==> src/rtl/logger_uart_tx.sv <==
// logger_uart_tx: drains the logger FWFT byte FIFO onto a UART TX pin.
// Frame: start bit, 8 data bits LSB first, optional even parity bit,
// STOP_BITS stop bits. The line idles high.
// Optional feature macro: LOGGER_UART_TX_PARITY_EN (adds an even parity bit).
// dbg_state exposes the FSM state encoding for observation.
module logger_uart_tx #(
  parameter int CLKS_PER_BIT = 1085,
  parameter int STOP_BITS    = 1
) (
  input  logic        clk,
  input  logic        rst_n,
  input  logic        enable,
  input  logic        fifo_empty,
  input  logic [7:0]  fifo_dout,
  output logic        fifo_rd_en,
  output logic        tx,
  output logic        busy,
  output logic [15:0] bytes_sent,
  output logic [2:0]  dbg_state
);

  localparam int TW = (CLKS_PER_BIT > 1) ? $clog2(CLKS_PER_BIT) : 1;
  localparam logic [TW-1:0] T_LAST = TW'(CLKS_PER_BIT - 1);
  localparam logic STOP_LAST = 1'(STOP_BITS - 1);

  typedef enum logic [2:0] {
    S_IDLE   = 3'd0,
    S_START  = 3'd1,
    S_DATA   = 3'd2,
`ifdef LOGGER_UART_TX_PARITY_EN
    S_PARITY = 3'd3,
`endif
    S_STOP   = 3'd4
  } state_t;

  state_t          state;
  logic [TW-1:0]   timer;
  logic [2:0]      bit_idx;
  logic            stop_idx;
  logic [7:0]      shift_reg;
  logic            armed;
`ifdef LOGGER_UART_TX_PARITY_EN
  logic            par_bit;
`endif

  logic bit_end;
  logic last_stop;
  logic pop;

  // Pop decision: idle or final stop cycle, enabled, data present, and not
  // in the first cycle out of reset (armed keeps rd_en low during reset).
  always_comb begin
    bit_end    = (timer == T_LAST);
    last_stop  = (state == S_STOP) && bit_end && (stop_idx == STOP_LAST);
    pop        = armed && enable && !fifo_empty &&
                 ((state == S_IDLE) || last_stop);
    fifo_rd_en = pop;
    busy       = (state != S_IDLE);
    dbg_state  = state;
  end

  // Frame FSM: bit timer, data shifting, registered tx and frame counter.
  always_ff @(posedge clk or negedge rst_n) begin
    if (!rst_n) begin
      state      <= S_IDLE;
      timer      <= '0;
      bit_idx    <= '0;
      stop_idx   <= 1'b0;
      shift_reg  <= '0;
      tx         <= 1'b1;
      bytes_sent <= '0;
      armed      <= 1'b0;
`ifdef LOGGER_UART_TX_PARITY_EN
      par_bit    <= 1'b0;
`endif
    end else begin
      armed <= 1'b1;
      case (state)
        S_IDLE: begin
          timer <= '0;
          if (pop) begin
            shift_reg <= fifo_dout;
`ifdef LOGGER_UART_TX_PARITY_EN
            par_bit   <= ^fifo_dout;
`endif
            tx        <= 1'b0;
            state     <= S_START;
          end
        end
        S_START: begin
          if (bit_end) begin
            timer   <= '0;
            bit_idx <= '0;
            tx      <= shift_reg[0];
            state   <= S_DATA;
          end else begin
            timer <= timer + TW'(1);
          end
        end
        S_DATA: begin
          if (bit_end) begin
            timer     <= '0;
            shift_reg <= {1'b0, shift_reg[7:1]};
            if (bit_idx == 3'd7) begin
`ifdef LOGGER_UART_TX_PARITY_EN
              tx    <= par_bit;
              state <= S_PARITY;
`else
              tx       <= 1'b1;
              stop_idx <= 1'b0;
              state    <= S_STOP;
`endif
            end else begin
              bit_idx <= bit_idx + 3'd1;
              tx      <= shift_reg[1];
            end
          end else begin
            timer <= timer + TW'(1);
          end
        end
`ifdef LOGGER_UART_TX_PARITY_EN
        S_PARITY: begin
          if (bit_end) begin
            timer    <= '0;
            tx       <= 1'b1;
            stop_idx <= 1'b0;
            state    <= S_STOP;
          end else begin
            timer <= timer + TW'(1);
          end
        end
`endif
        S_STOP: begin
          if (bit_end) begin
            timer <= '0;
            if (stop_idx == STOP_LAST) begin
              bytes_sent <= bytes_sent + 16'd1;
              // Back-to-back: the next start bit follows with no idle gap.
              if (pop) begin
                shift_reg <= fifo_dout;
`ifdef LOGGER_UART_TX_PARITY_EN
                par_bit   <= ^fifo_dout;
`endif
                tx        <= 1'b0;
                state     <= S_START;
              end else begin
                tx    <= 1'b1;
                state <= S_IDLE;
              end
            end else begin
              stop_idx <= stop_idx + 1'b1;
            end
          end else begin
            timer <= timer + TW'(1);
          end
        end
        default: begin
          tx    <= 1'b1;
          timer <= '0;
          state <= S_IDLE;
        end
      endcase
    end
  end

endmodule

==> config.mk <==
export PLATFORM = ihp-sg13g2
export DESIGN_NAME = logger_uart_tx
export DESIGN_NICKNAME = d
export VERILOG_FILES = /design/src/rtl/logger_uart_tx.sv
export SDC_FILE = /design/constraint.sdc
export NUM_CORES = 1
export LEC_CHECK = 0
export BUFFER_PORTS_ARGS = -buffer_cell sg13g2_buf_2
export CAP_MARGIN = 30
export CELL_PAD_IN_SITES_DETAIL_PLACEMENT = 2
export CELL_PAD_IN_SITES_GLOBAL_PLACEMENT = 2
export CORE_MARGIN = 20
export CORE_UTILIZATION = 25
export DETAILED_ROUTE_END_ITERATION = 8
export PLACE_DENSITY_LB_ADDON = 0.1
export SYNTH_ARGS = -nofsm -noshare
export SYNTH_HDL_FRONTEND = slang
export SYNTH_SLANG_ARGS = --single-unit
==> constraint.sdc <==
create_clock -name clk -period 3 [get_ports clk]
set_input_delay 0.6 -clock clk [delete_from_list [all_inputs] [get_ports clk]]
set_output_delay 0.6 -clock clk [all_outputs]
set_load 0.02 [all_outputs]
Word-level counts from Yosys, hierarchy flattened

Index checks and enable logic that the tools add are counted.

Equality and inequality tests: 12
Reductions and logical operators: 19
Add/sub/neg operators: 4
Multiplexer cells: 32
Bitwise operators: 1

Operators by type and width:

| kind                    | count |
|---|---|
| $mux W8                 | 4 |
| $mux W3                 | 9 |
| $pmux W8 S3             | 1 |
| $mux W11                | 2 |
| $add A16 B1 Y16 const B | 1 |
| $ne A2 B2 Y1 const B    | 7 |
| $mux W1                 | 12 |
| $pmux W3 S4             | 1 |
| $reduce_and A4 Y1       | 3 |
| $add A11 B1 Y11 const B | 1 |
| $eq A11 B11 Y1 const B  | 1 |
| $eq A3 B3 Y1 const B    | 2 |
| $pmux W3 S2             | 1 |
| $reduce_and A6 Y1       | 1 |
| $reduce_bool A3 Y1      | 2 |
| $logic_and A1 B1 Y1     | 5 |
| $reduce_and A5 Y1       | 1 |
| $pmux W1 S4             | 1 |
| $reduce_bool A2 Y1      | 2 |
| $add A3 B1 Y3 const B   | 1 |
| $eq A3 B1 Y1 const B    | 1 |
| $eq A3 B2 Y1 const B    | 1 |
| $logic_not A3 Y1        | 1 |
| $reduce_and A3 Y1       | 1 |
| 6 further kinds         | 6 |

Flip-flop bits (word level): 44
Bits of input ports: 12

Logic depth before layout (Yosys ltp)

Gate-level depths: netlist (run 1).

Depth after elaboration: 9
Mapped depth: 8
Mapped depth without buffers: 5

Worst setup path before layout (run 1)

OpenSTA, ideal clock, no wires.

Path type: input-to-output
Start point: input port fifo_empty
End point: output port fifo_rd_en
Path buffers: 0
Data arrival time: 1.114 ns
Cell stages on the path: 2
Setup slack: 1.286 ns
Cell sequence: nand3b_1 > nor4_1

Word-level cells in the longest chain between the ends: 3

Ends and longest elaborated chain:

| item                              | RTL line | source |
|---|---|---|
| start, declared                   | 13       | `input logic fifo_empty,` |
| $logic_not A1 Y1                  | 55       | `pop = armed && enable && !fifo_empty &&` |
| $logic_and A1 B1 Y1 (2 in series) | 55       |  |
| end, declared                     | 15       | `output logic fifo_rd_en,` |

No other way between the ends.

Worst setup path after layout (run 1)

Start point: register timer[6]
End point: output port fifo_rd_en

Word-level cells in the longest chain between the ends: 5

Ends and longest elaborated chain:

| item                              | RTL line | source |
|---|---|---|
| start, declared                   | 37       | `logic [TW-1:0] timer;` |
| start signal, assigned            | 97       | `timer <= timer + TW'(1);` |
| start signal, assigned            | 118      | `timer <= timer + TW'(1);` |
| start signal, assigned            | 154      | `timer <= timer + TW'(1);` |
| $eq A11 B11 Y1                    | 53       | `bit_end = (timer == T_LAST);` |
| $logic_and A1 B1 Y1 (2 in series) | 54       | `last_stop = (state == S_STOP) && bit_end && (stop_idx == STOP_LAST);` |
| $logic_or A1 B1 Y1                | 56       | `((state == S_IDLE) \|\| last_stop);` |
| $logic_and A1 B1 Y1               | 55       |  |

No other way between the ends.

==> results.md, run 1 <==
* RD Place Congestion at 0.491
* Max reg flops at 16
* GRT overflow at 0
* Diodes inserted at 0
* CTS Hold Bufs at 0
* Distinct cells, synth at 31
* Count of state elements after synthesis at 43
* Final core utilization at 0.295
* Startpoint Class: flop
* DRT iter0 DRCs at 59
* Global-route Metal4 utilization at 0
* R2R setup slack at around 1400 ps
* Fin. Hold Viols at 0
* Reg2Reg Depth at 7
* Post-DR vias/cell at roughly 5.9
* Taps Inserted at 0
* Max-fanout violation count at 0
* Final setup fails at 0
* Critical path type: reg -> out
* Drt pass-1 iters at 3
* CTS Sinks at between 40 and 50
* Status: complete, no violations
* Area Overhead vs Synth at 11.6%
* CP startpoint: timer[6]
* Max-Cap Viols at 0
* Max Freq at just under 500 MHz
* Worst Path Arrival at around 1400 ps
* Nets at approximately 270
* Largest net degree at the start of global routing at 9
* Worst hold path class: reg -> reg
* Hold depth at 1
* Core area at ~14000 µm²
* H-tree depth at 3
* Total CTS buffers at 9
* Largest cells by area after synthesis: dfrbpq_1 (55%), xnor2_1 (6.1%), nor2_1 (4.9%), a21oi_1 (4.3%), xor2_1 (4.2%)
* First-pass GRT wire length at between 10 and 15 mm
* Root buffer cell: buf_4
* I/O Buffers at 33
* Chip width at 164 µm
* Detailed placer's ending HPWL at 5.43 mm
* Mean Syn Cell Area at ~18 µm²
* Maximum vdd drop at 2.42 mV
* Final worst slack at about 970 ps
* GRT Resource Usage Total at 0.0383
* Max-slew violation count at 0
* Seq/Total Area, Yosys at 0.552
* TritonCTS clock tree: done
* Hold_sp: bytes_sent[15]
* TNS Setup at 0 ps
* PD cells at approximately 310 nW/µm²
* Row Count at 31
* Worst slew pin tran at 436 ps
* Fin crit share at 0.676
* Dpl ws at between 1000 and 1500 ps
* NetSw at 245 µW
* Grt Metal2 use at 0.0893
* CP required at roughly 2400 ps
* Slew headroom at 0.826
* End of the worst register-to-register path: shift_reg[6]
* Syn_nets at between 200 and 250
* RSZ-0062 raised after global routing: no
* Power Internal at roughly 1100 µW
* Cells after Synth at 211
* Die area at between 20000 and 30000 µm²
* Synthesized cell area at 3810 µm²
* Vias in the first global route at 1787
* Worst skew pair latency at ~230 ps
* Clk pwr share at 0.190
* Post-route DRC at 0
* Setup crit end: fifo_rd_en
* Sw Share at 0.186
* Top FF cell, synth: dfrbpq_1
* Ratio of cells with drive above 1 in the final layout at 0.171
* Io pins at 34
* P_leak at approximately 0.64 µW
* DRT Wirelength at between 7 and 8 mm
* Crit path max fanout at 8
* Synth warn at 1
* Die Ht at 164 µm
* Initial antenna violation count at 0
* Worst-path clk slew at roughly 40 ps
* Most Used Layer, Global Route: Metal2
* Sequential power share at 0.709
* PostCTS Resize Cnt at 0
* Initial Util at 0.265
* Clk buf depth at 2
* Min Tclk post-route at just over 2000 ps
* Synth top area share at 0.552
* DR vias at 1547
* Reg2reg start: timer[6]
* GR Util Metal3 at 0.0665
* WL/cell at 27.2 µm
* Worst Setup End Kind: output pin
* Comb pwr share at 0.100
* Worst Clk Skew at between 5 and 6 ps
* Post-CTS Setup Bufs at 0
* Yosys top cell by area: dfrbpq_1
* Detail Route Antenna Nets at 0
[synth_stat cells, types with 2 or more instances]
cell and n:
inv_1 5, nor4_1 3, dfrbpq_1 43, nand2_1 11, nor2_1 26, nand2b_1 7, nand3_1 9, a22oi_1 2
nand3b_1 2, nor3_1 6, or2_1 3, mux2_1 2, nor2b_1 5, nand4_1 7, a21o_1 2, o21ai_1 5
xnor2_1 16, and2_1 13, buf_2 4, xor2_1 11, buf_1 2, a21oi_1 18
[power groups by stage]
stage          sequential [µW]  clock (µW)  combinational [µW]
2_1_floorplan              932           0                94.3
3_3_place_gp               953           0                 134
3_5_place_dp               947           0                 137
4_1_cts                    937         268                 138
5_1_grt                    942         291                 152
6_report                   934         251                 132
[metal layers]
metal / wire, µm / share of wire
Metal4: 31 / 0.0043
Metal2: 3790 / 0.53
Metal5: 0 / 0
Metal3: 3330 / 0.47
[cells in the final DEF, fill, tap and decap left out, types with 5 or more instances in the layout]
cell type and n:
xor2_1 11, buf_2 33, buf_1 13, nor2b_1 5, xnor2_1 16, nand2_1 11
nor3_1 6, buf_4 9, nand3_1 9, nand2b_1 7, a21oi_1 18, inv_1 10
nor2_1 26, and2_1 13, dfrbpq_1 43, o21ai_1 5, nand4_1 7
[cell families (layout without fill, tap and decap cells)]
kind of cell | Yosys count | after routing | synth area share
other cells | 1 | 1 | 0.00190
compound gates | 28 | 28 | 0.0709
mux | 2 | 2 | 0.00951
xor+xnor | 27 | 27 | 0.103
flops | 43 | 43 | 0.552
buf+inv | 13 | 65 | 0.0362
simple gates | 97 | 97 | 0.226
[area by class of cell]
type | instances | area, µm²
Fill cell | 1032 | 10100
Sequential cell | 43 | 2110
Multi-Input combinational cell | 154 | 1560
Timing Repair Buffer | 46 | 394
Clock buffer | 9 | 131
Clock inverter | 5 | 27.2
Inverter | 5 | 27.2
Tie cell | 1 | 7.26
[worst min path at each step]
stage / to / slack [ps]
6_report: bytes_sent[15] / 280
3_3_place_gp: bytes_sent[15] / 280
5_1_grt: bytes_sent[15] / 310
3_5_place_dp: bytes_sent[15] / 280
4_1_cts: bytes_sent[15] / 290
2_1_floorplan: shift_reg[2] / 280
[per-stage QoR]
stage / instances / hold slack [ps] / total power, µW / instance area [µm²]
2_1_floorplan: 211 / 280 / 1030 / 3810
3_3_place_gp: 249 / 279 / 1090 / 4100
3_5_place_dp: 249 / 276 / 1080 / 4100
4_1_cts: 263 / 288 / 1340 / 4250
5_1_grt: 263 / 305 / 1390 / 4250
6_report: 263 / 281 / 1320 / 4250
[critical path, stage by stage, from the launching register on]
cell	delay, ps
dfrbpq_1	230
nor3_1	130
nand4_1	120
buf_1	180
and2_1	130
nor4_1	240
buf_2	180
Power figures use the tool's default switching activity.
==> inputs of run 2 (changes only) <==
Clock period 3 ns to 1.7 ns, I/O delays scaled along.
==> results.md, run 2 (synthesis results as in run 1) <==
* Area Overhead vs Synth at 13.3%
* Post-route DRC at 0
* Nets at 279
* Commonest non-fill, non-tap cell in the layout: dfrbpq_1
* TritonCTS clock tree: done
* Worst hold path class: reg -> reg
* Max-slew violation count at 0
* Initial antenna violation count at 0
* DR vias at about 1600
* Final setup fails at 0
* First-pass GRT wire length at between 10 and 15 mm
* Worst slew pin tran at 359 ps
* Vias in the first global route at 1770
* Worst Clk Skew at ~4.9 ps
* Ratio of cells with drive above 1 in the final layout at 0.178
* Core area at between 10000 and 15000 µm²
* DRT Wirelength at between 7 and 8 mm
* Metal4 wire length at 10 µm
* Fin crit share at 0.922
* Slowest-stage cell, CP: dfrbpq_1
* Post-DR vias/cell at ~6
* Critical path type: reg -> out
* Max-fanout violation count at 0
* P_leak at 0.637 µW
* GRT Resource Usage Total at 0.0398
* Maximum vdd drop at between 5 and 6 mV
* Worst Path Buf+Inv at 1
* Worst hold slack at approximately 280 ps
* PD cells at approximately 540 nW/µm²
* Chip width at approximately 160 µm
* Highest-count cells in the layout ignoring fill and taps: dfrbpq_1 (43), buf_2 (35), nor2_1 (26)
* H-tree depth at 3
* Metal2 WL at approximately 4 mm
* WL/cell at around 27 µm
* Worst Setup End Kind: output pin
* Row Count at 31
* Root buffer cell: buf_4
* Status: complete, no violations
* Max-Cap Viols at 0
* Worst-path clk slew at 50 ps
* DRT iter0 DRCs at 36
* RD Place Congestion at a little under 0.5
* Max reg flops at 16
* Largest delay share family, worst path: simple AND/OR/NAND/NOR gates
* Max Freq at approximately 640 MHz
* Detailed placer's ending HPWL at 5.71 mm
* Taps Inserted at 0
* CTS Hold Bufs at 0
* Worst path cell trace: and4_1 -> nand4_1 -> and2_1 -> nor4_2 -> buf_2
* Fin. Hold Viols at 0
* Largest net degree at the start of global routing at 9
* Worst Path Arrival at between 1000 and 1500 ps
* Die area at about 27000 µm²
* Io pins at 34
* CTS Sinks at 43
* Drt pass-1 iters at 4
* Clk buf depth at 2
* Die Ht at about 160 µm
* Crit path max fanout at 4
* GRT overflow at 0
* CP required at roughly 1400 ps
* Cells after DPL at roughly 260
* Initial Util at 0.265
* Worst skew pair latency at between 200 and 250 ps
* Post-Layout Cell Count at 270
* Min Tclk post-route at approximately 1600 ps
* Slew headroom at 0.857
* I/O Buffers at 33
* WL Metal3 at between 3 and 4 mm
* Startpoint Class: flop
* Diodes inserted at 0
* Detail Route Antenna Nets at 0
* CP max stage delay at between 200 and 250 ps
* Total CTS buffers at 9
==> run 2: final cells by class <==
class	count	area (µm²)
inverters	5	27.2
clock buffers	9	131
fillers	1022	10100
flip-flops and latches	43	2110
clock inverters	5	27.2
tie cells	1	7.26
multi-input cells	154	1570
repair buffers	53	448
==> run 2: where the power goes <==
part	switching [µW]	internal (µW)
clock network	247	204
logic	124	119
registers	75.3	1570
==> run 2: worst paths after layout <==
check                      cells past startpoint             end  slack (ps)      startpoint
setup reg to reg                               7  bytes_sent[15]         160        timer[2]
max in group asynchronous                      3  bytes_sent[12]         930           rst_n
hold reg to reg                                1  bytes_sent[15]         280  bytes_sent[15]
hold / removal                                 1  bytes_sent[15]         280  bytes_sent[15]
setup / recovery                               5      fifo_rd_en         130        timer[2]
min in group asynchronous                      1    shift_reg[6]         330           rst_n
==> run 2: worst register-to-register path, delay by kind of cell (launching register included) <==
kind          cells  stage delay [ps]
buf+inv           2              230
xor+xnor          1              110
simple gates      4              860
flops             1              230
==> run 2: per-layer routing <==
metal   up-vias  track usage  share of wire
Metal5        -            0              0
Metal4        0            0         0.0014
Metal3        4       0.0644           0.45
Metal2      728       0.0989           0.54
Metal1      859            -              -
==> run 2: metrics by stage <==
| stage | power [µW] | area [µm²] | setup TNS (ps) | util | setup slack [ps] |
|---|---|---|---|---|---|
| after global placement | 1920 | 4140 | 0 | 0.288 | 239 |
| after floorplan | 1810 | 3810 | 0 | - | 384 |
| after global routing | 2450 | 4320 | -12.3 | 0.300 | -5.22 |
| after CTS | 2370 | 4310 | 0 | 0.300 | 78.9 |
| after detailed placement | 1920 | 4140 | 0 | 0.288 | 212 |
| final | 2340 | 4320 | 0 | 0.300 | 133 |
==> run 2: timing repair <==
action | 4_1_cts | 5_1_grt
pin swaps | 0 | 2
setup buffers | 0 | 1
endpoints found under the setup margin | 1 | 1
resized for setup | 1 | 0
==> inputs of run 3 (changes only) <==
Settings changed: CORE_ASPECT_RATIO set to 1.2.
==> results.md, run 3 (synthesis results as in run 1) <==
* I/O Buffers at 33
* RD Place Congestion at about 0.5
* Reg2reg start: timer[6]
* GRT Resource Usage Total at 0.0413
* Status: complete, no violations
* Fin crit share at 0.922
* Clk buf depth at 2
* Hold_sp: fifo_dout[7]
* P_leak at around 0.67 µW
* Max Freq at around 640 MHz
* Die area at approximately 27000 µm²
* Final worst slack at ~130 ps
* Worst slew pin tran at ~340 ps
* Max-fanout violation count at 0
* Nets at about 280
* Area Overhead vs Synth at 14.1%
* Hold Path End: shift_reg[7]
* Io pins at 34
* CTS Hold Bufs at 0
* Row Count at 35
* CTS Sinks at 43
* Detail Route Antenna Nets at 0
* Worst Setup End Kind: output pin
* Ratio of cells with drive above 1 in the final layout at 0.179
* Max reg flops at 16
* Worst Clk Skew at roughly 6.6 ps
* Fin. Hold Viols at 0
* Fill cells at around 1100
* Post-DR vias/cell at 5.80
* CP required at ~1400 ps
* Reg2Reg Depth at 8
* Post-CTS Setup Bufs at 0
* Root buffer cell: buf_4
* Die Ht at approximately 180 µm
* Startpoint Class: flop
* Taps Inserted at 0
* Worst hold path class: in -> reg
* Total CTS buffers at 9
* Initial Util at 0.257
* DRT iter0 DRCs at 50
* Dpl ws at 181 ps
* PostCTS Resize Cnt at 1
* Final core utilization at 0.293
* Diodes inserted at 0
* Min Tclk post-route at 1570 ps
* WL/cell at approximately 28 µm
* Critical path type: reg -> out
* Worst skew pair latency at ~230 ps
* Drt pass-1 iters at 4
* Max-slew violation count at 0
* H-tree depth at 3
* Max-Cap Viols at 0
* End of the worst register-to-register path: shift_reg[4]
* Hold depth at 2
* TritonCTS clock tree: done
* Largest net degree at the start of global routing at 9
* Final setup fails at 0
* Commonest non-fill, non-tap cell in the layout: dfrbpq_1
* Crit path max fanout at 6
* RSZ-0062 raised after global routing: no
* TNS Setup at 0 ps
* R2R setup slack at 210 ps
* Maximum vdd drop at between 2 and 2.5 mV
* GRT overflow at 0
* Chip width at roughly 150 µm
* Vias in the first global route at between 1500 and 2000
* First-pass GRT wire length at between 10 and 15 mm
* Detailed placer's ending HPWL at ~5.8 mm
* Worst-path clk slew at 50 ps
* Initial antenna violation count at 0
* PD cells at roughly 540 nW/µm²
* Worst Path Arrival at 1230 ps
* DR vias at roughly 1600
* Core area at between 10000 and 15000 µm²
* DRT Wirelength at roughly 7.6 mm
* Slew headroom at 0.864
* Post-route DRC at 0
* Highest-count cells in the layout ignoring fill and taps: dfrbpq_1 (43), buf_2 (36), nor2_1 (26)
-- run 3: worst max path at each step --
stage                   from        endpoint  slack (ps)  cells after the start
global route        timer[6]      fifo_rd_en           1                      5
global placement    timer[7]  bytes_sent[15]         230                      6
detailed placement  timer[6]  bytes_sent[15]         180                      6
finish              timer[6]      fifo_rd_en         130                      5
floorplan           timer[2]      fifo_rd_en         380                      5
CTS                 timer[6]      fifo_rd_en          70                      5
-- run 3: area by class of cell --
class	instances	area, µm²	area share
flip-flops and latches	43	2110	0.484
multi-input cells	154	1570	0.362
repair buffers	57	479	0.110
clock buffers	9	131	0.0300
clock inverters	5	27.2	0.00626
inverters	5	27.2	0.00626
tie cells	1	7.26	0.00167
-- run 3: routing by layer --
metal | vias to the layer above | global-route usage | wire length, µm
Metal1 | 869 | - | -
Metal2 | 716 | 0.114 | 4460
Metal3 | 4 | 0.0581 | 3110
Metal4 | 0 | 0 | 5
Metal5 | - | 0 | 0
-- run 3: power by group --
part           total [µW]  internal [µW]  switching, µW
logic                 245            120            125
clock network         451            204            246
registers            1650           1570           76.9
-- run 3: worst max-delay path: stages (launching register included) --
cell	delay (ps)
dfrbpq_1	230
nor3_1	140
nand4_1	170
and2_1	140
nor4_2	160
buf_2	150
-- run 3: through the flow --
step	instances	hold slack [ps]	instance area (µm²)	power [µW]
4_1_cts	274	273	4350	2380
5_1_grt	274	256	4350	2470
3_3_place_gp	260	278	4180	1920
6_report	274	286	4350	2350
3_5_place_dp	260	273	4180	1920
2_1_floorplan	211	280	3810	1810
